### src/rtl/cpu_pkg.sv
// Shared CPU pipeline definitions: operand word type and forwarding-select
// encodings, used by the forward-A/B muxes and the hazard unit.
package cpu_pkg;

  localparam int WORD_W = 32;
  localparam int FWD_SEL_W = 3;

  typedef logic [WORD_W-1:0]    word_t;
  typedef logic [FWD_SEL_W-1:0] fwd_sel_t;

  // Forwarding select encodings; anything with bit 2 set is illegal.
  localparam fwd_sel_t FWD_NONE = 3'd0;  // register-file operand
  localparam fwd_sel_t FWD_S1   = 3'd1;  // nearest stage result
  localparam fwd_sel_t FWD_S2   = 3'd2;  // next stage result
  localparam fwd_sel_t FWD_S3   = 3'd3;  // furthest stage result

  // Single definition of "illegal select" shared by muxes and hazard unit.
  function automatic logic fwd_sel_illegal(input fwd_sel_t sel);
    return sel[2];
  endfunction

endpackage

### src/rtl/fwd_mux_fa6.sv
// Forward-A operand mux for pipeline stage 6. Selects the register-file
// operand or one of three forwarded results, with a registered copy and a
// sticky illegal-select flag. Illegal selects fall back to the
// non-forwarded operand so a hazard-unit glitch never injects stale data.
module fwd_mux_fa6
  import cpu_pkg::*;
#(
  parameter int WIDTH = WORD_W,
  parameter int SEL_W = FWD_SEL_W
) (
  input  logic             clk,
  input  logic             rst,
  input  logic [WIDTH-1:0] a0,
  input  logic [WIDTH-1:0] a1,
  input  logic [WIDTH-1:0] a2,
  input  logic [WIDTH-1:0] a3,
  input  logic [SEL_W-1:0] s,
  output logic [WIDTH-1:0] y,
  output logic [WIDTH-1:0] y_q,
  output logic             sel_err,
  output logic             sel_err_q
);

  logic [WIDTH-1:0] y_d;
  logic             sel_err_d;

  // Combinational operand select and illegal-select detect.
  always_comb begin
    // NOTE: assign every output a default first so no path through the
    // case can leave it unassigned and infer a latch.
    y       = a0;
    sel_err = fwd_sel_illegal(s);
    case (s)
      FWD_NONE: y = a0;
      FWD_S1:   y = a1;
      FWD_S2:   y = a2;
      FWD_S3:   y = a3;
      default:  y = a0;
    endcase
  end

  // Next-state for the registered copy and the sticky error flag.
  always_comb begin
    y_d       = y;
    sel_err_d = sel_err_q | sel_err;
  end

  // State registers with synchronous reset taking priority over sampling.
  always_ff @(posedge clk) begin
    // NOTE: non-blocking assignments keep every flop sampling pre-edge
    // values, independent of statement order.
    if (rst) begin
      y_q       <= '0;
      sel_err_q <= 1'b0;
    end else begin
      y_q       <= y_d;
      sel_err_q <= sel_err_d;
    end
  end

endmodule

### config.mk
export PLATFORM = asap7
export DESIGN_NAME = fwd_mux_fa6
export DESIGN_NICKNAME = d
export VERILOG_FILES = /design/src/rtl/cpu_pkg.sv /design/src/rtl/fwd_mux_fa6.sv
export SDC_FILE = /design/constraint.sdc
export NUM_CORES = 1
export LEC_CHECK = 0
export BUFFER_PORTS_ARGS = -buffer_cell BUFx2_ASAP7_75t_R
export CAP_MARGIN = 20
export CORE_MARGIN = 1.2
export CORE_UTILIZATION = 44
export CORNER = TC
export DETAILED_ROUTE_END_ITERATION = 12
export PLACE_DENSITY = 0.93
export SLEW_MARGIN = 20
export SYNTH_ARGS = -nofsm -noshare
export SYNTH_HDL_FRONTEND = slang
export SYNTH_SLANG_ARGS = --single-unit
### constraint.sdc
# times in ps, capacitances in fF
create_clock -name clk -period 220 [get_ports clk]
set_input_delay 44 -clock clk [delete_from_list [all_inputs] [get_ports clk]]
set_output_delay 44 -clock clk [all_outputs]
set_load 2 [all_outputs]
=== Word level (Yosys, flattened, before mapping) ===
Cells that the tools add are included.
W data, S select, Z words.

* Output and inout bits: 66
* Flip-flop bits (word level): 33

* Bitwise gates (word level): 1
* Eq/ne operators: 3
* Muxes and demuxes: 1

{| class="wikitable"
|+ Operators with widths
! operator !! count
|-
| $pmux W32 S3 || 1
|-
| $eq A3 B2 Y1 const B || 2
|-
| $eq A3 B1 Y1 const B || 1
|-
| $or A1 B1 Y1 || 1
|}

=== Depth between registers and ports, before layout ===
Gate-level depths: netlist of the first run.

* Depth after elaboration: 2
* Mapped depth: 5
* Gate-level depth less buffers: 3

=== Least setup slack after synthesis of the first run ===
No wires, ideal clock.

* Path type: input port to output port
* From: input s[2]
* To: output y[10]
* Setup slack: 15.7 ps
* Buffers on the path: 2
* Stages on the path: 5
* Arrival time: 160.3 ps
* Cells stage by stage: INVx1 > AND3x1 > BUFx6f > BUFx3 > AO222x2

* Longest elaborated chain between the ends: 2
* Elaborated cells between the ends (all ways): 4
* Those cells by class: eq/ne (3); mux (1)

{| class="wikitable"
|+ RTL lines
! item !! line !! RTL
|-
| start, declared || fwd_mux_fa6.sv:17 || <nowiki>input logic [SEL_W-1:0] s,</nowiki>
|-
| $eq A3 B2 Y1 / $eq A3 B1 Y1 (equally long branches) || fwd_mux_fa6.sv:33 || <nowiki>case (s)</nowiki>
|-
| $pmux W32 S3 * || fwd_mux_fa6.sv:33 ||
|-
| end, declared || fwd_mux_fa6.sv:18 || <nowiki>output logic [WIDTH-1:0] y,</nowiki>
|}

Mark *: on every way between the ends. The rest lies on a longest branch, timed or not.

=== Final worst setup path of the first run ===
* From: input s[0]
* To: output y[16]

Same word-level chain as after synthesis.

==> flow_metrics.env, run 1 <==
export IMPL_postRouteWirelength_um=1345
export IMPL_total_clock_buffers_created_by_cts=5
export IMPL_min_delay_path_depth=3
export IMPL_min_delay_start="a1[4]"
export IMPL_cell_pwr_density_mw_per_mm2=10400
export IMPL_largest_cells_by_area_after_synthesis="DFFHQNx1_ASAP7_75t_R 26%, AND2x2_ASAP7_75t_R 15%, AO222x2_ASAP7_75t_R 15%"
export IMPL_netlist_cell_type_count=14
export IMPL_finalWorstPathRequiredPeriod_ps=245.8
export IMPL_cell_taking_the_most_area_after_synthesis="DFFHQNx1_ASAP7_75t_R"
export IMPL_vias_in_the_first_global_route=4026
export IMPL_ys_dominant_reg_cell="DFFHQNx1_ASAP7_75t_R"
export IMPL_syn_mean_instance_area_um2=0.1219
export IMPL_synth_cells_most_frequent="65 x AND2x2_ASAP7_75t_R, 36 x INVx1_ASAP7_75t_R, 33 x AO21x1_ASAP7_75t_R, 33 x DFFHQNx1_ASAP7_75t_R"
export IMPL_setup_violations=32
export IMPL_grt_first_pass_wirelength_um=2053
export IMPL_worstSetupPathType="in -> out"
export IMPL_totalNegativeSetupSlack_ps=-739.2
export IMPL_remaining_drc_errors=0
export IMPL_critPathLaunchType="input port"
export IMPL_dieArea_um2=134.0
export IMPL_violations="negative setup slack"
export IMPL_synth_ff_latch_count=33
export IMPL_final_max_slew_violation_count=0
export IMPL_routed_via_count=4139
export IMPL_ys_warnings_count=1
export IMPL_mappedNetlistNets=437
export IMPL_insertion_delay_ps=51
export IMPL_dr_first_iter_drc_count=153
export IMPL_m4_wirelength_um=188
export IMPL_outcome="complete, but fails checks"
export IMPL_die_wd_um=11.58
export IMPL_mappedNetlistArea_um2=37.05
export IMPL_setup_slack_ps=-25.81
export IMPL_worst_r2r_endpoint="sel_err_q$_SDFF_PP0_"
export IMPL_cts_tree="built"
export IMPL_detailed_place_area_um2=52.78
export IMPL_gpl_final_weighted_congestion=0.6245
export IMPL_fmax_mhz=4068
export IMPL_wl_m3_um=626
export IMPL_clock_sink_count=33
export IMPL_async_reset_ff_share_pct=0
export IMPL_detail_routed_net_length_per_standard_cell_um=2.381
export IMPL_antennaDiodeCount=0
export IMPL_rsz_0062_raised_after_global_routing="yes"
export IMPL_effective_utilization_at_floorplan_pct=45.56
export IMPL_leakagePower_nw=52.14
export IMPL_floorplan_core_area_um2=81.31
export IMPL_detail_route_vias_per_cell=7.326
export IMPL_hpwlAfterDp_um=1000
export IMPL_synth_most_common_cell="AND2x2_ASAP7_75t_R"
export IMPL_grt_max_degree=39
export IMPL_share_of_post_route_cells_with_drive_strength_above_1_pct=73.35
export IMPL_clkSlewWorstSetupHoldPaths_ps=35
export IMPL_synthesis_instances=304
export IMPL_final_nets=632
export IMPL_portBuffers=198
export IMPL_timing_rr_start="sel_err_q$_SDFF_PP0_"
export IMPL_clock_root_buffer="BUFx2_ASAP7_75t_R"
export IMPL_timing_worst_slew_pin_value_ps=79.93
export IMPL_groute_usage_overall_pct=11.83
export IMPL_drt_pass1_iter_count=4
export IMPL_dp_cells=550
export IMPL_r2r_cells=2
export IMPL_drtAntennaViolNets=0
export IMPL_max_cap_violations=0
export IMPL_reg2reg_slack_ps=123
export IMPL_globalRoute_totalOverflow=0
export IMPL_worstPathMaxFanout=7
export IMPL_instances_no_fill=565
export IMPL_synth_largest_type_area_fraction_pct=25.97
export IMPL_cp_required_ps=176
export IMPL_finalClockSkew_ps=0
export IMPL_worst_setup_path_end_kind="output pin"
export IMPL_clock_tree_buffer_depth=2
export IMPL_core_rowCount=33
export IMPL_finalCritPeriodShare_pct=111.7
export IMPL_hold_end="y_q[4]$_SDFF_PP0_"
export IMPL_worst_hold_path_type="in -> reg"
export IMPL_h_tree_depth=2
export IMPL_die_height_um=11.58
export IMPL_area_growth_pct=54.27
export IMPL_vdd_drop_max_mv=3.911
export IMPL_m2_length_um=395
export IMPL_data_arrival_time_of_the_critical_path_ps=202
export IMPL_boundaryPins=199
export IMPL_final_layout_fill_cell_count=414
export IMPL_finalHoldViolations=0
export IMPL_finish_instance_area_um2=57.15
export IMPL_synth_yosys_seq_area_share_pct=25.97
export IMPL_max_slew_margin_rel_pct=75.02
per-layer routing:
layer | vias to the layer above | global-route usage [%] | share of wire (%)
M7 | - | 0 | 0
M6 | 0 | 0 | 0
M5 | 2 | 7.021 | 10
M4 | 133 | 4.467 | 14
M3 | 423 | 23.44 | 47
M2 | 2030 | 23.10 | 29
M1 | 1551 | - | -
critical path, cell delays in order:
cell	delay (ps)
BUFx12f_ASAP7_75t_R	15
INVx5_ASAP7_75t_R	8
AO21x2_ASAP7_75t_R	39
BUFx6f_ASAP7_75t_R	28
AO222x2_ASAP7_75t_R	45
BUFx6f_ASAP7_75t_R	20
cell usage in the layout, fill, tap and decap left out:
cell / instances
OA21x2_ASAP7_75t_R: 1
AND3x4_ASAP7_75t_R: 1
BUFx3_ASAP7_75t_R: 15
NOR2x1_ASAP7_75t_R: 1
BUFx24_ASAP7_75t_R: 1
BUFx6f_ASAP7_75t_R: 40
BUFx4f_ASAP7_75t_R: 2
INVx1_ASAP7_75t_R: 34
AO21x2_ASAP7_75t_R: 1
OA211x2_ASAP7_75t_R: 32
INVx5_ASAP7_75t_R: 1
AND3x1_ASAP7_75t_R: 1
INVx2_ASAP7_75t_R: 2
BUFx12f_ASAP7_75t_R: 2
BUFx2_ASAP7_75t_R: 170
BUFx4_ASAP7_75t_R: 1
AO222x2_ASAP7_75t_R: 32
AO221x1_ASAP7_75t_R: 32
AO21x1_ASAP7_75t_R: 32
DFFHQNx1_ASAP7_75t_R: 33
AND2x2_ASAP7_75t_R: 65
power by group:
part | leakage (nW) | switching (mW) | internal (mW) | total [mW]
Combinational | 43.4 | 0.105 | 0.154 | 0.260
Clock | 1.19 | 0.0619 | 0.0765 | 0.138
Sequential | 7.50 | 0.00394 | 0.192 | 0.196
Total | 52.1 | 0.171 | 0.423 | 0.594
state kept, by name, summed over array words and instances, names as in the netlist:
name,count
sel_err_q,1
y_q,32
how the worst max path moves through the flow:
stage | startpoint | endpoint | slack, ps | depth (start not counted)
after floorplan | s[2] | y[10] | 16 | 5
after global placement | s[0] | y[9] | -37 | 6
after detailed placement | s[0] | y[31] | -40 | 6
after CTS | s[0] | y[18] | -24 | 6
after global routing | s[0] | y[16] | -29 | 6
final | s[0] | y[16] | -26 | 6
per-stage QoR:
step | hold slack (ps) | worst slack, ps | power, mW | utilization (%)
floorplan | 72.79 | 15.74 | 0.3367 | -
global placement | 67.75 | -37.42 | 0.4275 | 64.91
detailed placement | 67.86 | -39.79 | 0.4304 | 64.91
finish | 28.93 | -25.81 | 0.5944 | 70.29
CTS | 28.42 | -24.37 | 0.5910 | 69.79
global route | 26.35 | -29.39 | 0.6095 | 70.29
timing repair:
item	4_1_cts	5_1_grt
resized for setup	75	7
setup buffers	1	0
pin swaps	31	4
hold buffers	0	0
gates cloned	7	0
setup endpoints to repair	32	32
cells by family after synthesis:
group | count (synthesis) | synth area share (%)
AO/OA/AOI/OAI | 130 | 45.85
buffers and inverters | 73 | 12.12
flip-flops | 33 | 25.97
AND/OR/NAND/NOR | 68 | 16.06
layout make-up:
type,instances,area [um2],share of cell area [%]
Clock buffer,7,0.9185,1.607
Inverter,37,1.706,2.985
Multi-Input combinational cell,198,23.07,40.36
Sequential cell,33,9.623,16.84
Tap cell,66,1.925,3.367
Timing Repair Buffer,224,19.92,34.85
(Power assumes the default switching activity.)
==> run 2: changes to the inputs <==
--- a/config.mk
+++ b/config.mk
@@ -5,13 +5,14 @@
 export SDC_FILE = /design/constraint.sdc
 export NUM_CORES = 1
 export LEC_CHECK = 0
+export ABC_AREA = 1
 export BUFFER_PORTS_ARGS = -buffer_cell BUFx2_ASAP7_75t_R
 export CAP_MARGIN = 20
 export CORE_MARGIN = 1.2
-export CORE_UTILIZATION = 44
+export CORE_UTILIZATION = 45
 export CORNER = TC
 export DETAILED_ROUTE_END_ITERATION = 12
-export PLACE_DENSITY = 0.93
+export PLACE_DENSITY = 0.89
 export SLEW_MARGIN = 20
 export SYNTH_ARGS = -nofsm -noshare
 export SYNTH_HDL_FRONTEND = slang
==> run 2 against run 1 <==
  * The flow still finishes with violations (negative setup slack)
  * Sequential power about the same
  * Total power is 9.7% higher
  * Non-clock buffer count grew 84
  * Sequential cell count stayed put
  * Die area increased by 21%
  * Clock-buffer cell count up 1
  * Clock skew unchanged
  * Cell count rose by 50%
  * Core utilization up 6.0 points
  * Via count increased by 15%
  * Clock power fell by 8%
  * First-iteration DRC count decreased by 76%
  * Critical path type unchanged
  * Largest power group unchanged
==> flow_metrics.env, run 2 <==
export IMPL_critPathLaunchType="input port"
export IMPL_final_util_pct=76.24
export IMPL_synth_cells_most_frequent="163 x INVx1_ASAP7_75t_R, 128 x NOR2x1_ASAP7_75t_R, 64 x NOR3x1_ASAP7_75t_R, 34 x AOI21x1_ASAP7_75t_R, 33 x DFFHQNx1_ASAP7_75t_R"
export IMPL_dr_first_iter_drc_count=37
export IMPL_worstSetupPathType="in -> out"
export IMPL_worst_hold_path_type="in -> reg"
export IMPL_drt_pass1_iter_count=4
export IMPL_largestRegisters="y_q (32), sel_err_q (1)"
export IMPL_dieArea_um2=162.0
export IMPL_register_area_um2=9.623
export IMPL_rsz_0062_raised_after_global_routing="yes"
export IMPL_max_reg_flops=32
export IMPL_setup_violations=32
export IMPL_critical_path_buf_inv_count=5
export IMPL_wl_m3_um=792
export IMPL_worstPathMaxFanout=7
export IMPL_max_flop_register="y_q"
export IMPL_worst_r2r_endpoint="sel_err_q$_SDFF_PP0_"
export IMPL_holdWs_ps=23.66
export IMPL_fmax_mhz=3938
export IMPL_r2r_cells=1
export IMPL_mostFrequentLayoutCell="BUFx2_ASAP7_75t_R"
export IMPL_drtAntennaViolNets=0
export IMPL_worst_path_dominant_cell_family="buffers and inverters"
export IMPL_grt_max_degree=34
export IMPL_share_of_post_route_cells_with_drive_strength_above_1_pct=46.12
export IMPL_vias_in_the_first_global_route=4975
export IMPL_min_delay_start="s[2]"
export IMPL_synth_largest_type_area_fraction_pct=23.34
export IMPL_floorplan_core_area_um2=102.5
export IMPL_power_share_sequential_pct=29.8
export IMPL_clkSlewWorstSetupHoldPaths_ps=31
export IMPL_clock_root_buffer="BUFx2_ASAP7_75t_R"
export IMPL_timing_worst_slew_pin_value_ps=84.64
export IMPL_effective_utilization_at_floorplan_pct=46.81
export IMPL_cell_internal_pwr_mw=0.4200
export IMPL_synthesis_instances=483
export IMPL_ys_dominant_reg_cell="DFFHQNx1_ASAP7_75t_R"
export IMPL_mappedNetlistNets=616
export IMPL_groute_usage_overall_pct=11.15
export IMPL_synth_ff_latch_count=33
export IMPL_remaining_drc_errors=0
export IMPL_area_growth_pct=62.87
export IMPL_outcome="complete, but fails checks"
export IMPL_critical_path_cell_chain="BUFx12f > BUFx6f > AOI21x1 > BUFx3 > BUFx12f > NOR2x2 > NOR2x1 > NAND2x1 > BUFx3"
export IMPL_antennaDiodeCount=0
export IMPL_hpwlAfterDp_um=1203
export IMPL_final_nets=906
export IMPL_reg2reg_slack_ps=133
export IMPL_max_cap_violations=0
export IMPL_final_layout_fill_cell_count=448
export IMPL_grt_first_pass_wirelength_um=2327
export IMPL_finalHoldViolations=0
export IMPL_detail_route_vias_per_cell=5.633
export IMPL_insertion_delay_ps=52
export IMPL_synth_yosys_seq_area_share_pct=20.05
export IMPL_finalClockSkew_ps=0
export IMPL_worst_path_largest_cell_delay_ps=28
export IMPL_gpl_final_weighted_congestion=0.6033
export IMPL_largest_cells_by_area_after_synthesis="NOR2x1_ASAP7_75t_R 23%, NOR3x1_ASAP7_75t_R 21%, DFFHQNx1_ASAP7_75t_R 20%"
export IMPL_cp_required_ps=176
export IMPL_timing_rr_start="sel_err_q$_SDFF_PP0_"
export IMPL_portBuffers=198
export IMPL_finish_instance_area_um2=78.15
export IMPL_data_arrival_time_of_the_critical_path_ps=210
export IMPL_detail_routed_net_length_per_standard_cell_um=1.855
export IMPL_worstSetupPathDepth=9
export IMPL_async_reset_ff_share_pct=0
export IMPL_hold_end="sel_err_q$_SDFF_PP0_"
export IMPL_final_max_slew_violation_count=0
export IMPL_finalCritPeriodShare_pct=115.4
export IMPL_max_slew_margin_rel_pct=73.55
export IMPL_routed_via_count=4777
export IMPL_boundaryPins=199
export IMPL_pwr_share_comb_pct=50.6
export IMPL_vdd_drop_max_mv=3.754
export IMPL_m4_wirelength_um=184
export IMPL_p_sw_share_pct=35.60
export IMPL_clock_sink_count=33
export IMPL_cpMaxStageDelayCell="BUFx3_ASAP7_75t_R"
export IMPL_die_height_um=12.73
export IMPL_globalRoute_totalOverflow=0
export IMPL_leakagePower_nw=66.29
export IMPL_total_clock_buffers_created_by_cts=5
export IMPL_cts_tree="built"
export IMPL_violations="negative setup slack"
export IMPL_ys_warnings_count=1
export IMPL_netlist_cell_type_count=12
export IMPL_cell_taking_the_most_area_after_synthesis="NOR2x1_ASAP7_75t_R"
export IMPL_h_tree_depth=2
export IMPL_setup_slack_ps=-33.94
export IMPL_min_delay_path_depth=4
export IMPL_footprint_of_the_multi_input_gates_um2=31.00
export IMPL_synth_most_common_cell="INVx1_ASAP7_75t_R"
export IMPL_core_rowCount=37
export IMPL_mappedNetlistArea_um2=47.98
export IMPL_power_switching_mw=0.2322
export IMPL_worst_setup_path_end_kind="output pin"
export IMPL_layout_common_cells="169 x BUFx2_ASAP7_75t_R, 161 x INVx1_ASAP7_75t_R, 121 x BUFx3_ASAP7_75t_R"
export IMPL_m2_length_um=452
export IMPL_detailed_place_area_um2=70.23
export IMPL_cell_pwr_density_mw_per_mm2=8346
export IMPL_die_wd_um=12.73
export IMPL_finalWorstPathRequiredPeriod_ps=253.9
export IMPL_totalNegativeSetupSlack_ps=-896.1
export IMPL_clock_tree_buffer_depth=2
export IMPL_postRouteWirelength_um=1573
export IMPL_syn_mean_instance_area_um2=0.09934
export IMPL_share_clk_of_total_power_pct=19.5
[run 2: cell types whose count changed in the layout (fill, tap and decap cells not counted), moves of 33 or more]
cell and delta:
AOI21x1_ASAP7_75t_R +34, NOR2x2_ASAP7_75t_R +33, INVx1_ASAP7_75t_R +127, NOR2x1_ASAP7_75t_R +94
NOR3x1_ASAP7_75t_R +62, AND2x2_ASAP7_75t_R -65, BUFx3_ASAP7_75t_R +106
[run 2: layer usage]
metal,track usage [%],vias up,share of wire (%)
M1,-,1936,-
M2,19.52,2346,29
M3,24.58,361,50
M4,4.327,134,12
M5,5.756,0,9.1
M6,0,0,0
M7,0,-,0
[run 2: worst max path at each step]
stage	slack (ps)	endpoint	start
2_1_floorplan	-0.3	y[11]	s[0]
3_3_place_gp	-46	y[23]	s[0]
3_5_place_dp	-49	y[17]	s[0]
4_1_cts	-24	y[13]	s[2]
5_1_grt	-37	y[2]	s[2]
6_report	-34	y[28]	s[2]
[run 2: what timing repair did]
item,4_1_cts,5_1_grt
gates cloned,3,1
pin swaps,32,16
setup buffers,19,9
gates resized for setup,77,20
endpoints found under the setup margin,32,32
hold buffers,0,0
[run 2: layout make-up]
type,count,area share (%)
clock buffer,8,1.082
tap,74,2.761
sequential,33,12.31
inverter,164,9.272
multi-input combinational,261,39.66
timing repair buffer,308,34.91
[run 2: through the flow]
| step | setup slack, ps | total power, mW | instances |
|---|---|---|---|
| final | -33.94 | 0.6522 | 848 |
| after global routing | -36.88 | 0.6724 | 848 |
| after CTS | -24.46 | 0.6368 | 838 |
| after detailed placement | -48.61 | 0.4798 | 808 |
| after global placement | -46.03 | 0.4746 | 808 |
| after floorplan | -0.3429 | 0.3573 | 483 |
[run 2: logic make-up (layout without fill, tap and decap cells)]
logic type	count (synthesis)	count (layout)	share of synthesized area, %
AO/OA/AOI/OAI	34	34	8.265
AND/OR/NAND/NOR	227	227	51.50
buffers and inverters	189	480	20.18
flip-flops	33	33	20.05
[run 2: worst min-delay path: cells and delay by family]
kind,cells,cell delay [ps]
buf+inv,3,40
compound gates,1,8
[run 2: power groups by stage]
stage	Clock (mW)	Sequential (mW)	Combinational [mW]
2_1_floorplan	0	0.201	0.156
3_3_place_gp	0	0.202	0.273
3_5_place_dp	0	0.202	0.278
4_1_cts	0.128	0.195	0.314
5_1_grt	0.134	0.195	0.343
6_report	0.127	0.195	0.330
==> run 3: changes to the inputs <==
--- a/config.mk
+++ b/config.mk
@@ -5,15 +5,15 @@
 export SDC_FILE = /design/constraint.sdc
 export NUM_CORES = 1
 export LEC_CHECK = 0
-export ABC_AREA = 1
 export BUFFER_PORTS_ARGS = -buffer_cell BUFx2_ASAP7_75t_R
 export CAP_MARGIN = 20
 export CORE_MARGIN = 1.2
-export CORE_UTILIZATION = 45
+export CORE_UTILIZATION = 44
 export CORNER = TC
 export DETAILED_ROUTE_END_ITERATION = 12
-export PLACE_DENSITY = 0.89
+export PLACE_DENSITY = 0.93
 export SLEW_MARGIN = 20
 export SYNTH_ARGS = -nofsm -noshare
 export SYNTH_HDL_FRONTEND = slang
 export SYNTH_SLANG_ARGS = --single-unit
+export TNS_END_PERCENT = 20
==> run 3 against run 2 <==
  * The flow still finishes with violations (negative setup slack)
  * Largest power group unchanged
  * Fmax grew 3.0%
  * Setup slack gained 7.3 ps
  * Non-clock buffer count shrank 84
  * Sequential share of layout area grew 4.5 points
  * Sequential cell count is the same
  * Global-route usage grew 0.65 points
  * Clock skew is the same
==> flow_metrics.env, run 3 (synthesis gave the netlist of run 1 again) <==
export IMPL_final_max_slew_violation_count=0
export IMPL_final_nets=632
export IMPL_worst_path_largest_cell_delay_ps=45
export IMPL_drtAntennaViolNets=0
export IMPL_fmax_mhz=4054
export IMPL_leakagePower_nw=52.03
export IMPL_worstSetupPathType="in -> out"
export IMPL_die_wd_um=11.58
export IMPL_boundaryPins=199
export IMPL_clkSlewWorstSetupHoldPaths_ps=35
export IMPL_area_growth_pct=54.11
export IMPL_hpwlAfterDp_um=1000
export IMPL_max_flop_register="y_q"
export IMPL_h_tree_depth=2
export IMPL_clock_sink_count=33
export IMPL_dp_cells=550
export IMPL_most_frequent_cp_cell="BUFx6f_ASAP7_75t_R"
export IMPL_power_total_mw=0.5933
export IMPL_globalRoute_totalOverflow=0
export IMPL_gpl_final_weighted_congestion=0.6245
export IMPL_m2_length_um=395
export IMPL_dr_first_iter_drc_count=160
export IMPL_total_clock_buffers_created_by_cts=5
export IMPL_worst_hold_path_type="in -> reg"
export IMPL_remaining_drc_errors=0
export IMPL_detail_route_vias_per_cell=7.412
export IMPL_rsz_0062_raised_after_global_routing="yes"
export IMPL_portBuffers=198
export IMPL_totalNegativeSetupSlack_ps=-760.1
export IMPL_timing_worst_slew_pin_value_ps=80.59
export IMPL_worst_setup_path_end_kind="output pin"
export IMPL_antennaDiodeCount=0
export IMPL_finalHoldViolations=0
export IMPL_critical_path_buf_inv_count=4
export IMPL_core_rowCount=33
export IMPL_data_arrival_time_of_the_critical_path_ps=203
export IMPL_clock_root_buffer="BUFx2_ASAP7_75t_R"
export IMPL_insertion_delay_ps=51
export IMPL_routed_via_count=4188
export IMPL_final_layout_fill_cell_count=418
export IMPL_m4_wirelength_um=193
export IMPL_largestRegisters="y_q (32), sel_err_q (1)"
export IMPL_critical_path_cell_chain="BUFx12f > INVx5 > AO21x2 > BUFx6f > AO222x2 > BUFx6f"
export IMPL_drt_pass1_iter_count=4
export IMPL_max_cap_violations=0
export IMPL_cts_tree="built"
export IMPL_setup_violations=32
export IMPL_grt_first_pass_wirelength_um=2049
export IMPL_cpMaxStageDelayCell="AO222x2_ASAP7_75t_R"
export IMPL_clock_tree_buffer_depth=2
export IMPL_max_slew_margin_rel_pct=74.81
export IMPL_worstPathMaxFanout=7
export IMPL_finalWorstPathRequiredPeriod_ps=246.6
export IMPL_cp_required_ps=176
export IMPL_cell_pwr_density_mw_per_mm2=10390
export IMPL_finalClockSkew_ps=0
export IMPL_floorplan_core_area_um2=81.31
export IMPL_violations="negative setup slack"
export IMPL_share_of_post_route_cells_with_drive_strength_above_1_pct=73.35
export IMPL_vdd_drop_max_mv=3.903
export IMPL_finalCritPeriodShare_pct=112.1
export IMPL_worst_path_dominant_cell_family="compound AO/OA/AOI/OAI gates"
export IMPL_detail_routed_net_length_per_standard_cell_um=2.388
export IMPL_critPathLaunchType="input port"
export IMPL_mostFrequentLayoutCell="BUFx2_ASAP7_75t_R"
export IMPL_postRouteWirelength_um=1349
export IMPL_postCtsHoldBufs=0
export IMPL_setup_slack_ps=-26.64
export IMPL_layout_common_cells="170 x BUFx2_ASAP7_75t_R, 65 x AND2x2_ASAP7_75t_R, 39 x BUFx6f_ASAP7_75t_R"
export IMPL_effective_utilization_at_floorplan_pct=45.56
export IMPL_groute_usage_overall_pct=11.81
export IMPL_outcome="complete, but fails checks"
export IMPL_die_height_um=11.58
export IMPL_grt_max_degree=39
export IMPL_instances_no_fill=565
export IMPL_dieArea_um2=134.0
export IMPL_max_reg_flops=32
export IMPL_wl_m3_um=622
export IMPL_vias_in_the_first_global_route=4025
-- run 3: through the flow --
step	utilization, %	setup slack, ps	hold slack, ps	instance area [um2]
after floorplan	-	15.74	72.79	37.05
after global placement	64.91	-37.42	67.75	52.78
after detailed placement	64.91	-39.79	67.86	52.78
after CTS	69.71	-24.37	28.42	56.69
after global routing	70.22	-29.49	26.35	57.10
final	70.22	-26.64	29.24	57.10
-- run 3: layer usage --
layer	track usage (%)	share of wire, %
M2	23.10	29
M3	23.30	46
M4	4.438	14
M5	7.112	10
M6	0	0
M7	0	0
-- run 3: final cells by class --
cell class              instances  area (um2)  area share [%]
multi-input cells             198       23.07           40.40
repair buffers                224       19.86           34.78
flip-flops and latches         33       9.623           16.85
well taps                      66       1.925           3.371
inverters                      37       1.706           2.988
clock buffers                   7      0.9185           1.609
-- run 3: path summary, 6_finish.rpt --
kind | from | to | slack [ps] | depth (start not counted)
max reg2reg | sel_err_q$_SDFF_PP0_ | sel_err_q$_SDFF_PP0_ | 123 | 2
min reg2reg | sel_err_q$_SDFF_PP0_ | sel_err_q$_SDFF_PP0_ | 67 | 2
max | s[0] | y[16] | -27 | 6
min | a1[4] | y_q[4]$_SDFF_PP0_ | 29 | 3
-- run 3: report_power, final --
group	internal, mW	leakage (nW)	switching (mW)	total, mW
Combinational	0.154	43.3	0.105	0.259
Clock	0.0765	1.19	0.0615	0.138
Sequential	0.193	7.50	0.00395	0.196
Total	0.423	52.0	0.170	0.593
-- run 3: tightest hold or removal path, cell delays in order --
cell	delay, ps
BUFx2_ASAP7_75t_R	16
AND2x2_ASAP7_75t_R	19
AO221x1_ASAP7_75t_R	22
-- run 3: what timing repair did --
item                                    4_1_cts  5_1_grt
pin swaps                                    32        0
setup buffers                                 1        0
gates resized for setup                      74        7
cloned                                        7        0
endpoints found under the setup margin       32       32
endpoints found under the hold margin         0        0
